This design was run with a modified .lib file in place of the original IHP SG13G2 PDK's. Gate delays, capacitances and power were changed (see the excerpt below), so these are not the results of the original IHP SG13G2. The PDK's .lef, .gds and wire RC files are unchanged.

--- config.mk ---
export PLATFORM = ihp-sg13g2
export DESIGN_NAME = mult_arbiter
export DESIGN_NICKNAME = d
export VERILOG_FILES = /design/src/rtl/mult_arbiter_pkg.sv /design/src/rtl/multiplier_parameterized.sv /design/src/rtl/rr_arbiter.sv /design/src/rtl/mult_arbiter.sv
export SDC_FILE = /design/constraint.sdc
export NUM_CORES = 1
export LEC_CHECK = 0
export ABC_CLOCK_PERIOD_IN_PS = 4000
export CAP_MARGIN = 25
export CELL_PAD_IN_SITES_DETAIL_PLACEMENT = 0
export CELL_PAD_IN_SITES_GLOBAL_PLACEMENT = 1
export CORE_MARGIN = 20
export CORE_UTILIZATION = 40
export DETAILED_ROUTE_END_ITERATION = 8
export DONT_BUFFER_PORTS = 1
export LIB_FILES = /design/modified/sg13g2_stdcell_typ_1p20V_25C.lib
export MAX_ROUTING_LAYER = Metal4
export PLACE_DENSITY = 0.67
export SYNTH_ARGS = -nofsm -noshare
export SYNTH_HDL_FRONTEND = slang
export SYNTH_SLANG_ARGS = --single-unit
--- constraint.sdc ---
create_clock -name clk -period 4 [get_ports clk]
set_input_delay 0.4 -clock clk [delete_from_list [all_inputs] [get_ports clk]]
set_output_delay 0.4 -clock clk [all_outputs]
set_load 0.02 [all_outputs]
--- src/rtl/mult_arbiter_pkg.sv ---
// Shared helpers for the round-robin multiplier front end.
// Index arithmetic used by the arbiter search and pointer update.
package mult_arbiter_pkg;

  localparam int MAX_NREQ = 8;

  function automatic int wrap_idx(input int idx, input int n);
    return (idx >= n) ? idx - n : idx;
  endfunction

endpackage

--- src/rtl/multiplier_parameterized.sv ---
// Unsigned combinational multiplier, full 2*BIT-wide product.
// Operands are widened first so nothing is truncated.
module multiplier_parameterized #(
  parameter int BIT = 16
) (
  input  logic [BIT-1:0]   a,
  input  logic [BIT-1:0]   b,
  output logic [2*BIT-1:0] product
);

  logic [2*BIT-1:0] a_w;
  logic [2*BIT-1:0] b_w;

  assign a_w     = (2*BIT)'(a);
  assign b_w     = (2*BIT)'(b);
  assign product = a_w * b_w;

endmodule

--- src/rtl/rr_arbiter.sv ---
// Round-robin arbiter: one-hot grant searched from ptr,
// ptr moves past the winner on each accept strobe.
module rr_arbiter
  import mult_arbiter_pkg::*;
#(
  parameter  int NREQ = 4,
  localparam int IDW  = (NREQ > 1) ? $clog2(NREQ) : 1
) (
  input  logic            clk,
  input  logic            rst_n,
  input  logic [NREQ-1:0] req,
  input  logic            accept,
  output logic [NREQ-1:0] grant,
  output logic [IDW-1:0]  grant_id,
  output logic            any
);

  logic [IDW-1:0] ptr;
  logic [IDW-1:0] idx;

  always_comb begin
    grant    = '0;
    grant_id = '0;
    any      = 1'b0;
    idx      = '0;
    for (int k = 0; k < NREQ; k++) begin
      idx = IDW'(wrap_idx(int'(ptr) + k, NREQ));
      if (!any && req[idx]) begin
        any        = 1'b1;
        grant[idx] = 1'b1;
        grant_id   = idx;
      end
    end
  end

  always_ff @(posedge clk or negedge rst_n) begin
    if (!rst_n) begin
      ptr <= '0;
    end else if (accept) begin
      ptr <= IDW'(wrap_idx(int'(grant_id) + 1, NREQ));
    end
  end

endmodule

--- src/rtl/mult_arbiter.sv ---
// NREQ requesters share one multiplier through a round-robin
// arbiter and a two-stage valid/ready pipeline.
module mult_arbiter
  import mult_arbiter_pkg::*;
#(
  parameter  int BIT  = 16,
  parameter  int NREQ = 4,
  localparam int IDW  = (NREQ > 1) ? $clog2(NREQ) : 1
) (
  input  logic                clk,
  input  logic                rst_n,
  input  logic [NREQ-1:0]     req_valid,
  output logic [NREQ-1:0]     req_ready,
  input  logic [NREQ*BIT-1:0] req_a,
  input  logic [NREQ*BIT-1:0] req_b,
  output logic                rsp_valid,
  input  logic                rsp_ready,
  output logic [IDW-1:0]      rsp_id,
  output logic [2*BIT-1:0]    rsp_product,
  output logic                busy
);

  logic                s1_valid;
  logic [BIT-1:0]      s1_a;
  logic [BIT-1:0]      s1_b;
  logic [IDW-1:0]      s1_id;
  logic                s2_valid;
  logic [2*BIT-1:0]    s2_product;
  logic [IDW-1:0]      s2_id;

  logic                s2_load;
  logic                s1_open;
  logic                accept;
  logic                any;
  logic [NREQ-1:0]     grant;
  logic [IDW-1:0]      grant_id;
  logic [BIT-1:0]      sel_a;
  logic [BIT-1:0]      sel_b;
  logic [2*BIT-1:0]    product;

  assign s2_load = s1_valid && (!s2_valid || rsp_ready);
  // rst_n gates s1_open so no grant is shown while in reset
  assign s1_open = rst_n && (!s1_valid || s2_load);
  assign accept  = s1_open && any;

  assign req_ready   = s1_open ? grant : '0;
  assign rsp_valid   = s2_valid;
  assign rsp_id      = s2_id;
  assign rsp_product = s2_product;
  assign busy        = s1_valid || s2_valid;

  rr_arbiter #(
    .NREQ(NREQ)
  ) u_arb (
    .clk     (clk),
    .rst_n   (rst_n),
    .req     (req_valid),
    .accept  (accept),
    .grant   (grant),
    .grant_id(grant_id),
    .any     (any)
  );

  always_comb begin
    sel_a = '0;
    sel_b = '0;
    for (int i = 0; i < NREQ; i++) begin
      if (grant[i]) begin
        sel_a = req_a[i*BIT +: BIT];
        sel_b = req_b[i*BIT +: BIT];
      end
    end
  end

  multiplier_parameterized #(
    .BIT(BIT)
  ) u_mul (
    .a      (s1_a),
    .b      (s1_b),
    .product(product)
  );

  always_ff @(posedge clk or negedge rst_n) begin
    if (!rst_n) begin
      s1_valid <= 1'b0;
      s1_a     <= '0;
      s1_b     <= '0;
      s1_id    <= '0;
    end else if (accept) begin
      s1_valid <= 1'b1;
      s1_a     <= sel_a;
      s1_b     <= sel_b;
      s1_id    <= grant_id;
    end else if (s2_load) begin
      s1_valid <= 1'b0;
    end
  end

  always_ff @(posedge clk or negedge rst_n) begin
    if (!rst_n) begin
      s2_valid   <= 1'b0;
      s2_product <= '0;
      s2_id      <= '0;
    end else if (s2_load) begin
      s2_valid   <= 1'b1;
      s2_product <= product;
      s2_id      <= s1_id;
    end else if (rsp_ready) begin
      s2_valid <= 1'b0;
    end
  end

endmodule

--- ihp-sg13g2_excerpts/config.mk ---
# From ihp-sg13g2/config.mk (excerpt)
# The design's config.mk overrides what is set with ?=.
export DONT_USE_CELLS += \
sg13g2_lgcp_1 \
sg13g2_sighold \
sg13g2_slgcp_1 \
sg13g2_dfrbp_2
export MIN_ROUTING_LAYER    ?= Metal2
export MAX_ROUTING_LAYER    ?= Metal5
--- ihp-sg13g2_excerpts/tech.lef ---
# From ihp-sg13g2/lef/sg13g2_tech.lef (excerpt)
LAYER Metal2
  TYPE ROUTING ;
  DIRECTION VERTICAL ;
  PITCH 0.48 ;
  WIDTH 0.20 ;
END Metal2
LAYER Metal3
  TYPE ROUTING ;
  DIRECTION HORIZONTAL ;
  PITCH 0.42 ;
  WIDTH 0.20 ;
END Metal3
LAYER Metal4
  TYPE ROUTING ;
  DIRECTION VERTICAL ;
  PITCH 0.48 ;
  WIDTH 0.20 ;
END Metal4
LAYER Metal5
  TYPE ROUTING ;
  DIRECTION HORIZONTAL ;
  PITCH 0.42 ;
  WIDTH 0.20 ;
END Metal5
# From ihp-sg13g2/lef/sg13g2_stdcell.lef (excerpt)
SITE CoreSite
  CLASS CORE ;
  SIZE 0.48 BY 3.78 ;
END CoreSite
--- ihp-sg13g2_excerpts/setRC.tcl ---
# From ihp-sg13g2/setRC.tcl (excerpt)
# kohm/um and pF/um, for estimates until the routed wires are extracted.
set_layer_rc -layer Metal2 -resistance 2.53519E-03 -capacitance 1.69121E-04
set_layer_rc -layer Metal3 -resistance 1.54329E-03 -capacitance 1.82832E-04
set_layer_rc -layer Metal4 -resistance 6.31424E-04 -capacitance 1.66454E-04
set_layer_rc -layer Metal5 -resistance 6.84051E-04 -capacitance 8.57431E-05
set_wire_rc -signal -resistance 2.07259E-03 -capacitance 1.73072E-04
set_wire_rc -clock -resistance 2.48603E-03 -capacitance 1.44812E-04
--- ihp-sg13g2_excerpts/modified/cells.lib ---
/* Modified .lib (not the original IHP SG13G2 values) */
/* An excerpt, not the whole library; the values are the modified ones that the flow read. It holds,
   for a selection of cell families, the type with the most total area after synthesis of run 1.
   Some cells of the worst setup path after layout of run 1 are included. Some of that path's arcs
   have their delay table, with only the index points near the path's slews and loads. Of an arc's
   conditions, only those that set its delay on the path are kept. Further tables are examples, with
   their first few index points only. Other cells, attributes and tables are omitted. */
/* /design/modified/sg13g2_stdcell_typ_1p20V_25C.lib (modified) */
library (sg13g2_stdcell_typ_1p20V_25C) {
  delay_model : table_lookup;
  capacitive_load_unit (1,pf);
  leakage_power_unit : "1pW";
  time_unit : "1ns";
  voltage_unit : "1V";
  nom_voltage : 1.2;
  power_lut_template (POWER_7x7ds1) {
    variable_1 : input_transition_time;
    variable_2 : total_output_net_capacitance;
  }
  lu_table_template (TIMING_DELAY_7x7ds1) {
    variable_1 : input_net_transition;
    variable_2 : total_output_net_capacitance;
  }
  power_lut_template (passive_POWER_7x1ds1) {
    variable_1 : input_transition_time;
  }
  cell (sg13g2_a21oi_1) {
    area : 9.072;
    cell_leakage_power : 81.2787;
    pin (Y) {
      direction : "output";
      function : "!((A1*A2)+B1)";
      max_capacitance : 0.3;
    }
    pin (A1) {
      direction : "input";
      capacitance : 0.00265225;
    }
    pin (A2) {
      direction : "input";
      capacitance : 0.00268355;
    }
    pin (B1) {
      direction : "input";
      capacitance : 0.0025329;
    }
  }
  cell (sg13g2_a22oi_1) {
    area : 10.8486;
    pin (Y) {
      direction : "output";
      function : "!((A1*A2)+(B1*B2))";
      max_capacitance : 0.3;
      timing () {
        related_pin : "A2";
        timing_sense : negative_unate;
        timing_type : combinational;
        when : "(A1 * B1)";
        cell_fall (TIMING_DELAY_7x7ds1) {
          index_1 ("0.0186, 0.0966");
          index_2 ("0.001, 0.0234");
          values ( \
            "0.0445117, 0.131884", \
            "0.0722854, 0.166229" \
          );
        }
      }
    }
    pin (A1) {
      direction : "input";
      capacitance : 0.00273118;
    }
    pin (A2) {
      direction : "input";
      capacitance : 0.00272421;
    }
    pin (B1) {
      direction : "input";
      capacitance : 0.00267333;
    }
    pin (B2) {
      direction : "input";
      capacitance : 0.00265354;
    }
  }
  cell (sg13g2_and2_1) {
    area : 9.072;
    cell_leakage_power : 110.088;
    pin (X) {
      direction : "output";
      function : "(A*B)";
      max_capacitance : 0.3;
      timing () {
        related_pin : "B";
        timing_sense : positive_unate;
        timing_type : combinational;
        cell_fall (TIMING_DELAY_7x7ds1) {
          index_1 ("0.0186, 0.0966, 0.174");
          index_2 ("0.001, 0.0234");
          values ( \
            "0.0878661, 0.16869", \
            "0.139233, 0.221674", \
            "0.172833, 0.257201" \
          );
        }
      }
    }
    pin (A) {
      direction : "input";
      capacitance : 0.00183064;
    }
    pin (B) {
      direction : "input";
      capacitance : 0.00182601;
    }
  }
  cell (sg13g2_buf_1) {
    area : 7.2576;
    cell_leakage_power : 86.0473;
    pin (X) {
      direction : "output";
      function : "A";
      max_capacitance : 0.3;
    }
    pin (A) {
      direction : "input";
      capacitance : 0.00199178;
    }
  }
  cell (sg13g2_buf_2) {
    area : 9.072;
    pin (X) {
      direction : "output";
      function : "A";
      max_capacitance : 0.6;
      timing () {
        related_pin : "A";
        timing_sense : positive_unate;
        timing_type : combinational;
        cell_fall (TIMING_DELAY_7x7ds1) {
          index_1 ("0.0186, 0.0966");
          index_2 ("0.001, 0.0468, 0.078");
          values ( \
            "0.0555534, 0.111537, 0.143512", \
            "0.0885691, 0.145736, 0.177789" \
          );
        }
      }
    }
    pin (A) {
      direction : "input";
      capacitance : 0.00230495;
    }
  }
  cell (sg13g2_dfrbpq_1) {
    area : 48.9888;
    cell_leakage_power : 270.573;
    pin (Q) {
      direction : "output";
      function : "IQ";
      max_capacitance : 0.3;
    }
    pin (CLK) {
      direction : "input";
      capacitance : 0.00210496;
      internal_power () {
        rise_power (passive_POWER_7x1ds1) {
          index_1 ("0.0186, 0.0966");
          values ( \
            "0.00706995, 0.00682272" \
          );
        }
      }
    }
    pin (D) {
      direction : "input";
      capacitance : 0.00107891;
    }
    pin (RESET_B) {
      direction : "input";
      capacitance : 0.00386586;
    }
    ff (IQ,IQN) {
      clear : "RESET_B'";
      clocked_on : "CLK";
      next_state : "D";
    }
  }
  cell (sg13g2_dfrbpq_2) {
    area : 50.8032;
    pin (Q) {
      direction : "output";
      function : "IQ";
      max_capacitance : 0.6;
      timing () {
        related_pin : "CLK";
        timing_sense : non_unate;
        timing_type : rising_edge;
        cell_rise (TIMING_DELAY_7x7ds1) {
          index_1 ("0.0186, 0.0966, 0.174");
          index_2 ("0.001, 0.0468, 0.078");
          values ( \
            "0.205999, 0.294271, 0.347849", \
            "0.252184, 0.340446, 0.393983", \
            "0.283779, 0.372021, 0.425507" \
          );
        }
      }
    }
    pin (CLK) {
      direction : "input";
      capacitance : 0.00211209;
    }
    pin (D) {
      direction : "input";
      capacitance : 0.00108169;
    }
    pin (RESET_B) {
      direction : "input";
      capacitance : 0.00389935;
    }
    ff (IQ,IQN) {
      clear : "RESET_B'";
      clocked_on : "CLK";
      next_state : "D";
    }
  }
  cell (sg13g2_inv_1) {
    area : 5.4432;
    cell_leakage_power : 50.4026;
    pin (Y) {
      direction : "output";
      function : "!(A)";
      max_capacitance : 0.3;
      timing () {
        related_pin : "A";
        timing_sense : negative_unate;
        timing_type : combinational;
        cell_rise (TIMING_DELAY_7x7ds1) {
          index_1 ("0.0186, 0.0966, 0.174");
          index_2 ("0.001, 0.0234");
          values ( \
            "0.0213873, 0.0882928", \
            "0.0414267, 0.132474", \
            "0.0514377, 0.167471" \
          );
        }
      }
    }
    pin (A) {
      direction : "input";
      capacitance : 0.00235131;
    }
  }
  cell (sg13g2_mux2_1) {
    area : 18.144;
    cell_leakage_power : 145.34;
    pin (X) {
      direction : "output";
      function : "(!S*A0)+(S*A1)";
      max_capacitance : 0.3;
      timing () {
        related_pin : "A0";
        timing_sense : positive_unate;
        timing_type : combinational;
        cell_rise (TIMING_DELAY_7x7ds1) {
          index_1 ("0.0186, 0.0966");
          index_2 ("0.001, 0.0234");
          values ( \
            "0.0645429, 0.122237", \
            "0.0935559, 0.151521" \
          );
        }
      }
    }
    pin (A0) {
      direction : "input";
      capacitance : 0.0020298;
    }
    pin (A1) {
      direction : "input";
      capacitance : 0.00210577;
    }
    pin (S) {
      direction : "input";
      capacitance : 0.00368673;
    }
  }
  cell (sg13g2_nand2_1) {
    area : 7.2576;
    cell_leakage_power : 34.9356;
    pin (Y) {
      direction : "output";
      function : "!(A*B)";
      max_capacitance : 0.3;
      internal_power () {
        related_pin : "B";
        rise_power (POWER_7x7ds1) {
          index_1 ("0.0186, 0.0966");
          index_2 ("0.001, 0.0234, 0.039");
          values ( \
            "0.00128516, 0.00138236, 0.0013661", \
            "0.00118465, 0.00129268, 0.0012961" \
          );
        }
      }
    }
    pin (A) {
      direction : "input";
      capacitance : 0.00216445;
    }
    pin (B) {
      direction : "input";
      capacitance : 0.00223359;
    }
  }
  cell (sg13g2_nand3_1) {
    area : 9.072;
    pin (Y) {
      direction : "output";
      function : "!(A*B*C)";
      max_capacitance : 0.3;
      timing () {
        related_pin : "C";
        timing_sense : negative_unate;
        timing_type : combinational;
        cell_fall (TIMING_DELAY_7x7ds1) {
          index_1 ("0.0966, 0.174, 0.3294");
          index_2 ("0.001, 0.0234");
          values ( \
            "0.0762615, 0.205862", \
            "0.0918979, 0.230168", \
            "0.113389, 0.271795" \
          );
        }
      }
    }
    pin (A) {
      direction : "input";
      capacitance : 0.00215983;
    }
    pin (B) {
      direction : "input";
      capacitance : 0.00225712;
    }
    pin (C) {
      direction : "input";
      capacitance : 0.00223438;
    }
  }
  cell (sg13g2_nor2_1) {
    area : 7.2576;
    cell_leakage_power : 64.6803;
    pin (Y) {
      direction : "output";
      function : "!(A+B)";
      max_capacitance : 0.3;
      timing () {
        related_pin : "A";
        timing_sense : negative_unate;
        timing_type : combinational;
        cell_rise (TIMING_DELAY_7x7ds1) {
          index_1 ("0.0186, 0.0966");
          index_2 ("0.001, 0.0234");
          values ( \
            "0.0406895, 0.167729", \
            "0.0636423, 0.197919" \
          );
        }
      }
    }
    pin (A) {
      direction : "input";
      capacitance : 0.00209807;
    }
    pin (B) {
      direction : "input";
      capacitance : 0.00201415;
    }
  }
  cell (sg13g2_o21ai_1) {
    area : 9.072;
    cell_leakage_power : 81.0496;
    pin (Y) {
      direction : "output";
      function : "!((A1+A2)*B1)";
      max_capacitance : 0.3;
      timing () {
        related_pin : "A1";
        timing_sense : negative_unate;
        timing_type : combinational;
        cell_rise (TIMING_DELAY_7x7ds1) {
          index_1 ("0.0186, 0.0966");
          index_2 ("0.001, 0.0234");
          values ( \
            "0.0601573, 0.201264", \
            "0.0858135, 0.230429" \
          );
        }
      }
    }
    pin (A1) {
      direction : "input";
      capacitance : 0.00229265;
    }
    pin (A2) {
      direction : "input";
      capacitance : 0.00227161;
    }
    pin (B1) {
      direction : "input";
      capacitance : 0.00218255;
    }
  }
  cell (sg13g2_or2_1) {
    area : 9.072;
    cell_leakage_power : 73.5328;
    pin (X) {
      direction : "output";
      function : "(A+B)";
      max_capacitance : 0.3;
      timing () {
        related_pin : "A";
        timing_sense : positive_unate;
        timing_type : combinational;
        cell_rise (TIMING_DELAY_7x7ds1) {
          index_1 ("0.0186, 0.0966");
          index_2 ("0.001, 0.0234, 0.039");
          values ( \
            "0.0670764, 0.145586, 0.197271", \
            "0.111301, 0.190433, 0.242182" \
          );
        }
      }
    }
    pin (A) {
      direction : "input";
      capacitance : 0.00165406;
    }
    pin (B) {
      direction : "input";
      capacitance : 0.00153907;
    }
  }
  cell (sg13g2_xnor2_1) {
    area : 14.5152;
    cell_leakage_power : 146.075;
    pin (Y) {
      direction : "output";
      function : "!(A^B)";
      max_capacitance : 0.3;
      timing () {
        related_pin : "B";
        timing_sense : positive_unate;
        timing_type : combinational;
        when : "A";
        cell_fall (TIMING_DELAY_7x7ds1) {
          index_1 ("0.0186, 0.0966, 0.174");
          index_2 ("0.001, 0.0234");
          values ( \
            "0.0985577, 0.22357", \
            "0.142422, 0.270741", \
            "0.170905, 0.300808" \
          );
        }
      }
      internal_power () {
        related_pin : "B";
        rise_power (POWER_7x7ds1) {
          index_1 ("0.0186, 0.0966, 0.174");
          index_2 ("0.001, 0.0234, 0.039");
          values ( \
            "0.0070001, 0.00697101, 0.00681219", \
            "0.00670337, 0.00684211, 0.00680839", \
            "0.00670828, 0.00685437, 0.00680598" \
          );
        }
      }
    }
    pin (A) {
      direction : "input";
      capacitance : 0.00382282;
    }
    pin (B) {
      direction : "input";
      capacitance : 0.00346005;
    }
  }
}
Results with the modified .lib:
Word level (Yosys, flattened, before mapping) --
Cells that the tools add are included.
Operators by class: mux-type cells 46, bitwise gates (word level) 3, div/mod/pow operators 0, reductions and logical operators 20, order comparisons 13, $add $sub $neg 9, shift operators 0, multiply operators 1, equality and inequality tests 0
Operator list (count):
- 16-bit 2-to-1 mux | 8
- 16-bit by 16-bit multiplier with 32-bit output | 1
- 4-bit 2-to-1 mux | 5
- 2-bit 2-to-1 mux | 9
- 1-bit 2-to-1 mux | 16
- 3-bit greater-or-equal comparator, second input constant | 4
- 2-bit by 3-bit < comparator with 1-bit output, second input constant | 4
- 4-bit bitwise OR | 3
- 1-bit logical AND | 10
- 2-bit by 1-bit subtractor with 2-bit output, second input constant | 5
- 1-bit binary-select mux with 2-bit select | 4
- 1-bit demux with 2-bit select | 4
- 2-bit by 1-bit greater-or-equal comparator with 1-bit output, second input constant | 4
- 2-bit by 1-bit adder with 3-bit output, second input constant | 2
- 2-bit by 2-bit adder with 3-bit output, second input constant | 2
- 1-bit logical NOT | 5
- 2-bit nonzero test | 2
- 2-bit by 3-bit greater-or-equal comparator with 1-bit output, second input constant | 1
- 1-bit logical OR | 3
Storage, ports and cells: register bits after elaboration 72, latch bits 0, word-level logic and storage cells 100, output and inout bits 40, bits in read-only memories 0, RAM bits 0, memories 0, bits of input ports 135

Longest topological paths before layout --
Gate-level depths: netlist of run 1.
word-level depth 18, depth in mapped cells 36, depth with buffers taken out 24

Hierarchy --
A second synthesis of run 1 with hierarchy kept.
Unflattened totals: cells, all modules 2483, area total of the unflattened synthesis 27766.9 sq um
Modules (own cells, without submodules):
- multiplier_parameterized | instances 1, cells each 2132, area each 20880.7 sq um, sequential area each 0.0 sq um
- mult_arbiter | instances 1, cells each 310, area each 6407.3 sq um, sequential area each 3429.2 sq um
- rr_arbiter | instances 1, cells each 41, area each 478.9 sq um, sequential area each 98.0 sq um

Worst setup path before layout of run 1 --
Ideal clock, no wire load.
path kind flip-flop to flip-flop, start point register s1_b[12], end point register s2_product[30], in the netlist rsp_product[30], setup slack 314 ps, cell stages (with the launch flop) 31, arrival 3536 ps, data required time 3850 ps, path buffers 6, cell sequence dfrbpq_1 -> buf_8 -> buf_4 -> buf_2 -> nand4_1 -> o21ai_1 -> xnor2_1 -> xnor2_1 -> xor2_1 -> nand3_1 -> buf_1 -> and2_1 -> xnor2_1 -> xor2_1 -> xor2_1 -> xnor2_1 -> nor2_1 -> nor3_1 -> nand2_2 -> a221oi_1 -> nor2_1 -> buf_2 -> o21ai_1 -> o21ai_1 -> or3_1 -> buf_2 -> a221oi_1 -> o21ai_1 -> a22oi_1 -> xnor2_1 -> o21ai_1
Between the ends: word-level cells in the longest chain between the ends 1
RTL lines:
- start: declaration | RTL line mult_arbiter.sv:25 | logic [BIT-1:0] s1_b;
- start signal: assignment | RTL line mult_arbiter.sv:92 | s1_b <= sel_b;
- 16-bit by 16-bit multiplier with 32-bit output | RTL line multiplier_parameterized.sv:16 | assign product = a_w * b_w;
- end signal: assignment | RTL line mult_arbiter.sv:106 | s2_product <= product;
- end: declaration | RTL line mult_arbiter.sv:28 | logic [2*BIT-1:0] s2_product;
No other way between the ends. A chain may end at the register's enable or synchronous reset.

Final worst setup path of run 1 --
start point register s1_a[5], end point register s2_product[15], in the netlist rsp_product[15]
Between the ends: word-level cells in the longest chain between the ends 1
RTL lines:
- start: declaration | RTL line mult_arbiter.sv:24 | logic [BIT-1:0] s1_a;
- start signal: assignment | RTL line mult_arbiter.sv:91 | s1_a <= sel_a;
- 16-bit by 16-bit multiplier with 32-bit output | RTL line multiplier_parameterized.sv:16
No other way between the ends.

Use of the excerpt's cells after synthesis of run 1 --
Cells by type:
- xnor2_1 | count 323, area of all instances 4688.4 sq um
- dfrbpq_1 | count 72, area of all instances 3527.2 sq um
- nand2_1 | count 445, area of all instances 3229.6 sq um
- o21ai_1 | count 276, area of all instances 2503.9 sq um
- buf_1 | count 282, area of all instances 2046.6 sq um
- a21oi_1 | count 135, area of all instances 1224.7 sq um
- nor2_1 | count 135, area of all instances 979.8 sq um
- a22oi_1 | count 87, area of all instances 943.8 sq um
- and2_1 | count 82, area of all instances 743.9 sq um
- or2_1 | count 68, area of all instances 616.9 sq um
- nand3_1 | count 61, area of all instances 553.4 sq um
- inv_1 | count 85, area of all instances 462.7 sq um
- buf_2 | count 40, area of all instances 362.9 sq um
- mux2_1 | count 20, area of all instances 362.9 sq um
- types not in the excerpt (20) | count 511, area of all instances 6540.9 sq um
- total | count 2622, area of all instances 28787.6 sq um

Slew, load and delay along the final worst setup path of run 1 --
Loads are pin plus wire capacitance. Wire resistance can move a delay away from a plain table lookup.
Start of the path: path kind flip-flop to flip-flop, launch clock arrival 0.2646 ns
Arc by arc:
- dfrbpq_2 | timing arc CLK -> Q, edge in and out rise -> rise, wire delay to the input 0.0000 ns, input transition 0.0245 ns, fanout 5, output load 0.0243 pF, cell delay 0.2541 ns, arrival at the output 0.5187 ns
- buf_8 | timing arc A -> X, edge in and out rise -> rise, wire delay to the input 0.0005 ns, input transition 0.0749 ns, fanout 3, output load 0.0204 pF, cell delay 0.0826 ns, arrival at the output 0.6019 ns
- buf_2 | timing arc A -> X, edge in and out rise -> rise, wire delay to the input 0.0000 ns, input transition 0.0236 ns, fanout 3, output load 0.0128 pF, cell delay 0.0696 ns, arrival at the output 0.6715 ns
- a22oi_1 | timing arc A2 -> Y, edge in and out rise -> fall, wire delay to the input 0.0001 ns, input transition 0.0334 ns, fanout 1, output load 0.0039 pF, cell delay 0.0612 ns, arrival at the output 0.7329 ns
- o21ai_1 | timing arc A1 -> Y, edge in and out fall -> rise, wire delay to the input 0.0000 ns, input transition 0.0493 ns, fanout 2, output load 0.0095 pF, cell delay 0.1241 ns, arrival at the output 0.8570 ns
- xnor2_1 | timing arc A -> Y, edge in and out rise -> rise, wire delay to the input 0.0001 ns, input transition 0.1129 ns, fanout 1, output load 0.0045 pF, cell delay 0.1632 ns, arrival at the output 1.0203 ns
- xnor2_1 | timing arc B -> Y, edge in and out rise -> rise, wire delay to the input 0.0000 ns, input transition 0.1048 ns, fanout 2, output load 0.0096 pF, cell delay 0.1809 ns, arrival at the output 1.2012 ns
- xor2_1 | timing arc B -> X, edge in and out rise -> rise, wire delay to the input 0.0001 ns, input transition 0.1570 ns, fanout 2, output load 0.0096 pF, cell delay 0.2370 ns, arrival at the output 1.4384 ns
- nand3_1 | timing arc C -> Y, edge in and out rise -> fall, wire delay to the input 0.0001 ns, input transition 0.1451 ns, fanout 2, output load 0.0121 pF, cell delay 0.1530 ns, arrival at the output 1.5915 ns
- and2_1 | timing arc B -> X, edge in and out fall -> fall, wire delay to the input 0.0002 ns, input transition 0.1263 ns, fanout 1, output load 0.0089 pF, cell delay 0.1812 ns, arrival at the output 1.7730 ns
- xnor2_1 | timing arc A -> Y, edge in and out fall -> rise, wire delay to the input 0.0001 ns, input transition 0.0563 ns, fanout 2, output load 0.0096 pF, cell delay 0.1633 ns, arrival at the output 1.9364 ns
- xor2_1 | timing arc B -> X, edge in and out rise -> rise, wire delay to the input 0.0001 ns, input transition 0.1550 ns, fanout 2, output load 0.0083 pF, cell delay 0.2257 ns, arrival at the output 2.1622 ns
- [17 not listed]
- buf_2 | timing arc A -> X, edge in and out fall -> fall, wire delay to the input 0.0001 ns, input transition 0.0268 ns, fanout 1, output load 0.0088 pF, cell delay 0.0686 ns, arrival at the output 3.6043 ns
- buf_1 | timing arc A -> X, edge in and out fall -> fall, wire delay to the input 0.0002 ns, input transition 0.0241 ns, fanout 1, output load 0.0026 pF, cell delay 0.0537 ns, arrival at the output 3.6582 ns
- buf_1 | timing arc A -> X, edge in and out fall -> fall, wire delay to the input 0.0000 ns, input transition 0.0171 ns, fanout 1, output load 0.0050 pF, cell delay 0.0565 ns, arrival at the output 3.7146 ns
- buf_1 | timing arc A -> X, edge in and out fall -> fall, wire delay to the input 0.0000 ns, input transition 0.0229 ns, fanout 1, output load 0.0050 pF, cell delay 0.0587 ns, arrival at the output 3.7734 ns
- buf_1 | timing arc A -> X, edge in and out fall -> fall, wire delay to the input 0.0001 ns, input transition 0.0230 ns, fanout 1, output load 0.0030 pF, cell delay 0.0540 ns, arrival at the output 3.8275 ns
- buf_1 | timing arc A -> X, edge in and out fall -> fall, wire delay to the input 0.0000 ns, input transition 0.0179 ns, fanout 1, output load 0.0073 pF, cell delay 0.0618 ns, arrival at the output 3.8893 ns
- buf_1 | timing arc A -> X, edge in and out fall -> fall, wire delay to the input 0.0001 ns, input transition 0.0288 ns, fanout 1, output load 0.0077 pF, cell delay 0.0669 ns, arrival at the output 3.9563 ns
- buf_2 | timing arc A -> X, edge in and out fall -> fall, wire delay to the input 0.0001 ns, input transition 0.0300 ns, fanout 1, output load 0.0035 pF, cell delay 0.0635 ns, arrival at the output 4.0199 ns
- buf_1 | timing arc A -> X, edge in and out fall -> fall, wire delay to the input 0.0000 ns, input transition 0.0179 ns, fanout 1, output load 0.0042 pF, cell delay 0.0548 ns, arrival at the output 4.0747 ns
- buf_1 | timing arc A -> X, edge in and out fall -> fall, wire delay to the input 0.0000 ns, input transition 0.0208 ns, fanout 1, output load 0.0046 pF, cell delay 0.0569 ns, arrival at the output 4.1317 ns
- xnor2_1 | timing arc B -> Y, edge in and out fall -> fall, wire delay to the input 0.0000 ns, input transition 0.0219 ns, fanout 1, output load 0.0051 pF, cell delay 0.1232 ns, arrival at the output 4.2549 ns
- o21ai_1 | timing arc A1 -> Y, edge in and out fall -> rise, wire delay to the input 0.0000 ns, input transition 0.0687 ns, fanout 1, output load 0.0021 pF, cell delay 0.0837 ns, arrival at the output 4.3387 ns
End of the path: arrival 4.3387 ns, data required time 4.1059 ns, setup slack -0.2328 ns

Results with the modified .lib:
==> impl_metrics.env, run 1 <==
export IMPL_outcome="complete, but fails checks"
export IMPL_violations_in_the_final_reports="fanout limit, setup timing"
export IMPL_remaining_drc_errors=0
export IMPL_wl_microns=74590
export IMPL_clock_root_buffer="sg13g2_buf_8"
export IMPL_synth_area_sq_um=28790
export IMPL_synth_lib_cells_used_distinct=34
export IMPL_layout_cell_area_non_filler_sq_um=34550
export IMPL_clock_tree_from_tritoncts="done"
export IMPL_count_of_port_buffers_added_during_placement=0
export IMPL_cts_sinks=72
export IMPL_finalWorstSetupSlack_ps=-232.8
export IMPL_synth_net_count=2757
export IMPL_final_instance_count_excl_fill=3228
export IMPL_antenna_cells=0
export IMPL_path_common_cell="sg13g2_buf_1"
export IMPL_floorplan_tapcells=0
export IMPL_grt_first_pass_wirelength_microns=115900
export IMPL_worst_skew_pair_late_latency_ps=270
export IMPL_relSlewSlack_pct=83.01
export IMPL_cts_hold_buf=0
export IMPL_drt_antenna_violating_nets=0
export IMPL_worstPathRequired_ps=4110
export IMPL_drive_above_1_share_pct=7.559
export IMPL_boundaryPins=175
export IMPL_vias_per_cell=5.880
export IMPL_globalplace_congestion=0.8110
export IMPL_placement_cell_area_sq_um=31750
export IMPL_fanout_violations=1
export IMPL_timing_final_crit_share_pct=105.8
export IMPL_via_count=18982
export IMPL_antenna_found_initial=0
export IMPL_synth_to_layout_area_growth_pct=20.00
export IMPL_dr_first_iter_drc_count=1030
export IMPL_rows=70
export IMPL_setup_tns_final_ps=-901.5
export IMPL_timing_setup_critical_path_class="flop to flop"
export IMPL_critical_path_slowest_cell="sg13g2_dfrbpq_2"
export IMPL_die_span_in_y_microns=308.3
export IMPL_worst_setup_path_end_kind="flop"
export IMPL_timing_final_crit_period_ps=4233
export IMPL_worst_slew_pin_transition_ps=425.9
export IMPL_timing_reg2reg_setup_slack_ps=-230
export IMPL_final_util_pct=48.75
export IMPL_clock_fmax_mhz=236.3
export IMPL_avgRoutedWirePerCell_microns=23.11
export IMPL_timing_max_cap_violations=0
export IMPL_routed_wl_metal3_microns=31980
export IMPL_slowest_delay_ps=250
export IMPL_synth_seq_cells=72
export IMPL_dpl_hpwl_microns=61780
export IMPL_postSynthCellCount=2622
export IMPL_yosysWarnings=1
export IMPL_grt_pass1_vias=18257
export IMPL_cts_buffer_count=17
export IMPL_fin_worst_skew_ps=10.13
export IMPL_final_hold_viol_count=0
export IMPL_detail_route_first_pass_iterations=5
export IMPL_rsz0062_at_grt="yes"
export IMPL_die_w_microns=308.3
export IMPL_pin_count_of_the_biggest_net_entering_global_routing=74
export IMPL_metal4RoutedLength_microns=4340
export IMPL_groute_usage_overall_pct=14.04
export IMPL_final_nets=3357
export IMPL_floorplan_initialDensity_pct=40.62
export IMPL_die_area_sq_um=95040
export IMPL_metal2_length_microns=38270
export IMPL_globalRouteOverflowTotal=0
export IMPL_cts_path_max_buffers=2
export IMPL_cp_max_fo=5
export IMPL_placed_cells_incl_taps=3007
export IMPL_cp_start_kind="flop"
export IMPL_finalSetupViolations=8
export IMPL_final_max_slew_viol_count=0
export IMPL_ys_flop_type="sg13g2_dfrbpq_1"
export IMPL_synth_seq_area_share_pct=12.25
export IMPL_hp_class="input port to async pin"
export IMPL_clk_pin_slew_worst_paths_ps=20
export IMPL_count_of_h_tree_levels_built_during_cts=4
export IMPL_core_sq_um=70870
export IMPL_cp_arrival_ps=4340
export IMPL_synth_avg_cell_area_sq_um=10.98
[per-stage QoR]
step	hold WS, ps	setup WS, ps
floorplan	289.8	314.2
global placement	323.9	-399.9
detailed placement	335.1	-472.4
CTS	224.7	-97.56
global route	226.6	-566.9
finish	273.0	-232.8
[Yosys cell counts, drive strengths merged (11+ instances only)]
| cell | n | share of area, % |
|---|---|---|
| and2 | 82 | 2.6 |
| nor2b | 34 | 1.1 |
| a221oi | 63 | 3.2 |
| a21o | 69 | 3.0 |
| nand4 | 44 | 1.7 |
| inv | 85 | 1.6 |
| dfrbpq | 72 | 12 |
| nor2 | 136 | 3.4 |
| xnor2 | 323 | 16 |
| xor2 | 119 | 6.0 |
| and3 | 20 | 0.88 |
| mux2 | 20 | 1.3 |
| nand2 | 448 | 11 |
| nand3 | 61 | 1.9 |
| a21oi | 135 | 4.3 |
| buf | 353 | 10 |
| nand2b | 42 | 1.3 |
| o21ai | 276 | 8.7 |
| a22oi | 87 | 3.3 |
| and4 | 11 | 0.55 |
| or3 | 12 | 0.53 |
| or2 | 68 | 2.1 |
| nor3 | 38 | 1.2 |
[cells in the final DEF, fill, tap and decap left out, types with 61 or more instances in the layout]
cell,netlist,routed
sg13g2_xor2_1,119,119
sg13g2_inv_1,85,85
sg13g2_or2_1,68,68
sg13g2_a22oi_1,87,87
sg13g2_and2_1,82,82
sg13g2_buf_1,282,786
sg13g2_o21ai_1,276,276
sg13g2_nand3_1,61,61
sg13g2_a21oi_1,135,127
sg13g2_nand2_1,445,427
sg13g2_nor2_1,135,130
sg13g2_a221oi_1,63,63
sg13g2_xnor2_1,323,323
sg13g2_buf_2,40,104
sg13g2_a21o_1,69,68
[per-layer routing]
| layer | GRT usage, % | vias to the layer above | part of all wire, % |
|---|---|---|---|
| Metal3 | 16.08 | 642 | 43 |
| Metal2 | 25.26 | 8430 | 51 |
| Metal4 | 0.2566 | 0 | 5.8 |
| Metal5 | - | - | 0 |
| Metal1 | - | 9910 | - |
[what timing repair did]
action | 4_1_cts | 5_1_grt
cloned | 0 | 0
endpoints found under the setup margin | 10 | 13
setup buffers | 162 | 55
resized for setup | 68 | 48
pin swaps | 122 | 121
[worst max-delay path, delay by kind of cell, from the launching register on]
| family | cells | cell delay, ps |
|---|---|---|
| compound gates | 4 | 360 |
| simple gates | 3 | 470 |
| buf+inv | 25 | 1610 |
| xor+xnor | 8 | 1360 |
| flops | 1 | 250 |
[sequential cells by signal, summed over array words and instances (netlist names)]
signal / flops
rsp_id: 2
rsp_product: 32
rsp_valid: 1
s1_a: 16
s1_b: 16
s1_id: 2
s1_valid: 1
u_arb.ptr: 2
[path summary, 6_finish.rpt]
kind,start,to,cells after the start
max,s1_a[5]$_DFFE_PN0P_,rsp_product[15]$_DFFE_PN0P_,40
min,rst_n,rsp_product[31]$_DFFE_PN0P_,0
min reg2reg,s1_id[1]$_DFFE_PN0P_,s1_id[1]$_DFFE_PN0P_,2
max reg2reg,s1_a[5]$_DFFE_PN0P_,rsp_product[15]$_DFFE_PN0P_,40
max in group asynchronous,rst_n,s1_a[4]$_DFFE_PN0P_,0
min in group clk,rsp_ready,rsp_valid$_DFFE_PN0P_,2
[cell families (layout without fill, tap and decap cells)]
family | after synthesis | after routing | synth area share (%)
mux | 20 | 20 | 1.261
compound gates | 630 | 630 | 22.45
buf+inv | 438 | 1044 | 11.98
flops | 72 | 72 | 12.25
simple gates | 1020 | 1020 | 29.77
xor+xnor | 442 | 442 | 22.29
[final cells by class]
cell class / count / area (sq um)
repair buffers: 934 / 7684
inverters: 85 / 462.7
fillers: 4502 / 36320
multi-input cells: 2112 / 22010
flip-flops and latches: 72 / 3567
clock buffers: 25 / 821.9
Power of run 1 is left out: the tool's default activity adds up to more than one toggle a clock period on the data nets, which glitch-free logic cannot reach.
==> run 2: changes to the inputs <==
--- a/config.mk
+++ b/config.mk
@@ -17,4 +17,5 @@
 export MAX_ROUTING_LAYER = Metal4
 export PLACE_DENSITY = 0.67
+export SKIP_LAST_GASP = 1
 export SYNTH_ARGS = -nofsm -noshare
 export SYNTH_HDL_FRONTEND = slang
==> constraint.sdc (replaced) <==
create_clock -name clk -period 4 [get_ports clk]
set_input_delay 0.4 -clock clk [delete_from_list [all_inputs] [get_ports clk]]
set_output_delay 0.4 -clock clk [all_outputs]
set_load 0.1 [all_outputs]
Results with the modified .lib:
==> run 2 against run 1 <==
  * The run still ends with fanout limit, setup timing unresolved
  * Critical path depth shrank 3
  * Hold slack barely moved
  * Critical path type unchanged
  * Critical endpoint is now rsp_product[30]$_DFFE_PN0P_
  * Via count increased by 1.1%
  * Clock-buffer cell count unchanged
  * Clock skew decreased by 3.9 ps
  * Worst setup slack got worse by 44 ps
  * Register-to-register slack got worse by 40 ps
  * Non-clock buffer count is 35 higher
  * Sequential share of layout area shrank 0.081 points
  * Die area unchanged
  * Core utilization rose by 0.39 points
  * Wire length up 1.1%
==> impl_metrics.env, run 2 (synthesized netlist as in run 1, its figures left out) <==
export IMPL_outcome="complete, but fails checks"
export IMPL_violations_in_the_final_reports="fanout limit, setup timing"
export IMPL_boundaryPins=175
export IMPL_floorplan_initialDensity_pct=40.62
export IMPL_synth_to_layout_area_growth_pct=20.95
export IMPL_die_w_microns=308.3
export IMPL_worst_setup_path_end_kind="flop"
export IMPL_timing_setup_critical_path_class="flop to flop"
export IMPL_dpl_hpwl_microns=62410
export IMPL_finalWorstSetupSlack_ps=-277.1
export IMPL_grt_pass1_vias=18557
export IMPL_final_util_pct=49.13
export IMPL_final_fill_count=4470
export IMPL_timing_final_crit_share_pct=106.9
export IMPL_antenna_found_initial=0
export IMPL_globalRouteOverflowTotal=0
export IMPL_largest_reg_flops=32
export IMPL_fin_worst_skew_ps=6.206
export IMPL_groute_usage_overall_pct=14.36
export IMPL_finalSetupViolations=9
export IMPL_path_common_cell="sg13g2_buf_1"
export IMPL_grt_first_pass_wirelength_microns=118300
export IMPL_placed_cells_incl_taps=3022
export IMPL_floorplan_tapcells=0
export IMPL_worstPathRequired_ps=4110
export IMPL_worst_slew_pin_transition_ps=1346
export IMPL_final_max_slew_viol_count=0
export IMPL_layout_commonest_cell="sg13g2_buf_1"
export IMPL_final_hold_viol_count=0
export IMPL_cp_max_fo=4
export IMPL_fanout_violations=1
export IMPL_wl_microns=75420
export IMPL_cts_path_max_buffers=2
export IMPL_worst_skew_pair_late_latency_ps=270
export IMPL_timing_max_cap_violations=0
export IMPL_count_of_port_buffers_added_during_placement=0
export IMPL_cts_buffer_count=17
export IMPL_clk_pin_slew_worst_paths_ps=20
export IMPL_slowest_delay_ps=250
export IMPL_drt_antenna_violating_nets=0
export IMPL_cts_sinks=72
export IMPL_globalplace_congestion=0.8063
export IMPL_dr_first_iter_drc_count=1037
export IMPL_remaining_drc_errors=0
export IMPL_worst_r2r_cell_count=37
export IMPL_via_count=19187
export IMPL_core_sq_um=70870
export IMPL_cp_start_kind="flop"
export IMPL_hp_class="input port to async pin"
export IMPL_clock_tree_from_tritoncts="done"
export IMPL_rows=70
export IMPL_final_nets=3392
export IMPL_timing_final_crit_period_ps=4277
export IMPL_layout_common_cells="sg13g2_buf_1 (827), sg13g2_nand2_1 (426), sg13g2_xnor2_1 (323)"
export IMPL_antenna_cells=0
export IMPL_timing_reg2reg_setup_slack_ps=-280
export IMPL_vias_per_cell=5.880
export IMPL_relSlewSlack_pct=46.33
export IMPL_r2r_start="s1_b[6]$_DFFE_PN0P_"
export IMPL_detail_route_first_pass_iterations=5
export IMPL_final_instance_count_excl_fill=3263
export IMPL_endpoint_of_the_most_critical_register_to_register_path="rsp_product[30]$_DFFE_PN0P_"
export IMPL_pin_count_of_the_biggest_net_entering_global_routing=74
export IMPL_die_span_in_y_microns=308.3
export IMPL_rsz0062_at_grt="yes"
export IMPL_avgRoutedWirePerCell_microns=23.11
export IMPL_drive_above_1_share_pct=7.600
export IMPL_cp_arrival_ps=4380
export IMPL_die_area_sq_um=95040
export IMPL_clock_fmax_mhz=233.8
export IMPL_count_of_h_tree_levels_built_during_cts=4
export IMPL_critical_path_slowest_cell="sg13g2_or4_1"
export IMPL_clock_root_buffer="sg13g2_buf_8"
==> run 2: worst max-delay path, delay by kind of cell, from the launching register on <==
family	cells	cell delay, ps
compound gates	7	740
simple gates	9	940
flops	1	230
xor+xnor	6	960
buf+inv	15	1240
==> run 2: final cells by class <==
cell class / count / area [sq um] / share of cell area (%)
repair buffers: 969 / 7913 / 22.72
multi-input cells: 2112 / 22060 / 63.34
flip-flops and latches: 72 / 3567 / 10.24
clock buffers: 25 / 821.9 / 2.360
inverters: 85 / 464.5 / 1.334
==> run 2: per-layer routing <==
metal	track usage [%]	wire length, microns	up-vias
Metal5	-	0	-
Metal1	-	-	9993
Metal2	25.68	38160	8509
Metal3	16.18	32220	685
Metal4	0.7519	5040	0
==> run 2: how the worst max path moves through the flow <==
| stage | startpoint | endpoint | slack, ps | cells after the start |
|---|---|---|---|---|
| 5_1_grt | s1_b[6]$_DFFE_PN0P_ | rsp_product[30]$_DFFE_PN0P_ | -670 | 34 |
| 3_3_place_gp | s1_b[9]$_DFFE_PN0P_ | rsp_product[30]$_DFFE_PN0P_ | -330 | 25 |
| 6_report | s1_b[6]$_DFFE_PN0P_ | rsp_product[30]$_DFFE_PN0P_ | -280 | 37 |
| 4_1_cts | s1_b[6]$_DFFE_PN0P_ | rsp_product[30]$_DFFE_PN0P_ | -130 | 30 |
| 3_5_place_dp | s1_b[5]$_DFFE_PN0P_ | rsp_product[30]$_DFFE_PN0P_ | -430 | 29 |
| 2_1_floorplan | s1_b[12]$_DFFE_PN0P_ | rsp_product[30]$_DFFE_PN0P_ | 310 | 30 |
==> run 2: metrics by stage <==
stage                     setup TNS (ps)  area (sq um)  worst slack (ps)  hold WS, ps
after floorplan                        0         28790             314.2        289.8
after global placement             -1579         31880            -332.3        318.6
after detailed placement           -2278         31880            -431.7        325.1
after CTS                         -494.2         34430            -132.2        225.6
after global routing               -5778         34820            -671.6        255.9
final                              -1352         34820            -277.1        272.7
==> run 2: timing repair <==
item,in CTS,in global routing
cloned,0,0
gates resized for setup,70,50
setup buffers,192,63
endpoints found under the setup margin,10,15
hold buffers,0,0
pin swaps,120,104
Power of run 2 is left out for the same reason.
==> run 3: changes to the inputs <==
CORE_MARGIN = 22   (was 20)
CORE_UTILIZATION = 45   (was 40)
CTS_CLUSTER_DIAMETER = 200   (was default)
PLACE_DENSITY = 0.74   (was 0.67)
Results with the modified .lib:
==> run 3 against run 2 <==
  * The flow still finishes with violations (fanout limit, setup timing)
  * Non-clock buffer count is 5 higher
  * Sequential share of layout area about the same
  * Worst setup slack got worse by 280 ps
  * Final area is 0.71% lower
  * Global-route usage grew 0.75 points
  * Critical path depth grew 13
  * Clock skew is 1.4 ps higher
  * Cell count is 0.15% higher
  * Sequential cell count did not move
  * Wire length down 0.78%
  * Critical endpoint is now rsp_product[8]$_DFFE_PN0P_
  * Largest cell class unchanged
==> impl_metrics.env, run 3 (synthesized netlist as in run 1, its figures left out) <==
export IMPL_final_max_slew_viol_count=0
export IMPL_dpl_hpwl_microns=62170
export IMPL_final_nets=3397
export IMPL_cts_buffer_count=17
export IMPL_die_area_sq_um=88170
export IMPL_groute_usage_overall_pct=15.11
export IMPL_rows=66
export IMPL_floorplan_tapcells=0
export IMPL_outcome="complete, but fails checks"
export IMPL_timing_max_cap_violations=0
export IMPL_synth_to_layout_area_growth_pct=20.08
export IMPL_largest_reg_flops=32
export IMPL_core_sq_um=62990
export IMPL_placement_cell_area_sq_um=32010
export IMPL_layout_commonest_cell="sg13g2_buf_1"
export IMPL_routed_wl_metal3_microns=31780
export IMPL_placed_cells_incl_taps=3045
export IMPL_worstPathRequired_ps=4120
export IMPL_timing_setup_critical_path_class="flop to flop"
export IMPL_worst_slew_pin_transition_ps=1346
export IMPL_fin_worst_skew_ps=7.577
export IMPL_worst_setup_path_end_kind="flop"
export IMPL_final_hold_viol_count=0
export IMPL_rsz0062_at_grt="yes"
export IMPL_pin_count_of_the_biggest_net_entering_global_routing=74
export IMPL_dr_first_iter_drc_count=1178
export IMPL_grt_pass1_vias=18464
export IMPL_count_of_h_tree_levels_built_during_cts=4
export IMPL_hp_class="input port to async pin"
export IMPL_remaining_drc_errors=0
export IMPL_cp_top_family="buffers and inverters"
export IMPL_worstPathBufferInverterCount=39
export IMPL_metal2_length_microns=38170
export IMPL_clock_tree_from_tritoncts="done"
export IMPL_finalSetupViolations=11
export IMPL_boundaryPins=175
export IMPL_via_count=19345
export IMPL_avgRoutedWirePerCell_microns=22.90
export IMPL_clock_fmax_mhz=219.6
export IMPL_globalplace_congestion=0.8419
export IMPL_clock_root_buffer="sg13g2_buf_8"
export IMPL_path_common_cell="sg13g2_buf_1"
export IMPL_detail_route_first_pass_iterations=5
export IMPL_slowest_delay_ps=270
export IMPL_critical_path_slowest_cell="sg13g2_xor2_1"
export IMPL_drive_above_1_share_pct=6.151
export IMPL_die_w_microns=296.9
export IMPL_fanout_violations=1
export IMPL_metal4RoutedLength_microns=4887
export IMPL_grt_first_pass_wirelength_microns=116700
export IMPL_clk_pin_slew_worst_paths_ps=20
export IMPL_count_of_port_buffers_added_during_placement=0
export IMPL_cts_path_max_buffers=2
export IMPL_layout_common_cells="sg13g2_buf_1 (845), sg13g2_nand2_1 (436), sg13g2_xnor2_1 (323)"
export IMPL_whs_ps=268.5
export IMPL_worst_skew_pair_late_latency_ps=270
export IMPL_antenna_found_initial=0
export IMPL_layout_cell_area_non_filler_sq_um=34570
export IMPL_die_span_in_y_microns=296.9
export IMPL_cp_start_kind="flop"
export IMPL_wl_microns=74830
export IMPL_cp_max_fo=8
export IMPL_drt_antenna_violating_nets=0
export IMPL_finalWorstSetupSlack_ps=-554.7
export IMPL_vias_per_cell=5.920
export IMPL_floorplan_initialDensity_pct=45.71
export IMPL_timing_final_crit_period_ps=4555
export IMPL_violations_in_the_final_reports="fanout limit, setup timing"
export IMPL_pre_cts_slack_ps=-366.0
export IMPL_cts_sinks=72
export IMPL_antenna_cells=0
export IMPL_final_instance_count_excl_fill=3268
export IMPL_cp_arrival_ps=4670
export IMPL_globalRouteOverflowTotal=0
export IMPL_relSlewSlack_pct=46.33
export IMPL_timing_final_crit_share_pct=113.9
export IMPL_cts_hold_buf=0
run 3: changes by cell type in the layout (fill, tap and decap cells not counted), sizes merged:
| cell | delta |
|---|---|
| buf | +5 |
run 3: path summary, 6_finish.rpt:
| path | startpoint | endpoint | slack [ps] | cells past startpoint |
|---|---|---|---|---|
| max | s1_a[6]$_DFFE_PN0P_ | rsp_product[8]$_DFFE_PN0P_ | -550 | 50 |
| min | rst_n | rsp_product[31]$_DFFE_PN0P_ | 270 | 0 |
| max reg2reg | s1_a[6]$_DFFE_PN0P_ | rsp_product[8]$_DFFE_PN0P_ | -550 | 50 |
| min reg2reg | s1_id[1]$_DFFE_PN0P_ | s1_id[1]$_DFFE_PN0P_ | 330 | 2 |
| max in group asynchronous | rst_n | u_arb.ptr[1]$_DFFE_PN0P_ | 3680 | 0 |
| min in group clk | rsp_ready | rsp_valid$_DFFE_PN0P_ | 270 | 2 |
run 3: through the flow:
step | utilization [%] | TNS [ps]
2_1_floorplan | - | 0
3_3_place_gp | 50.82 | -1177
3_5_place_dp | 50.82 | -2158
4_1_cts | 54.30 | -623.1
5_1_grt | 54.89 | -7266
6_report | 54.89 | -2982
run 3: worst reg2reg max path: cells and delay by family (launching register included):
kind	cells	stage delay (ps)
AOI/OAI and AO/OA	2	220
xor gates and xnor gates	7	1360
buffers and inverters	39	2460
DFF	1	240
and+or+nand+nor	2	150
run 3: final cells by class:
| type | count | area [sq um] |
|---|---|---|
| clock buffer | 25 | 821.9 |
| inverter | 85 | 462.7 |
| fill | 3853 | 28420 |
| timing repair buffer | 974 | 7782 |
| multi-input combinational | 2112 | 21960 |
| sequential | 72 | 3547 |
run 3: per-layer routing:
layer | track usage, % | part of all wire [%]
Metal2 | 27.02 | 51
Metal5 | - | 0
Metal3 | 16.93 | 42
Metal4 | 0.8836 | 6.5
run 3: repair_timing:
action,in CTS,in global routing
cloned,0,0
endpoints found under the setup margin,9,15
resized for setup,48,23
pin swaps,83,57
setup buffers,161,68
Power of run 3 is left out for the same reason.
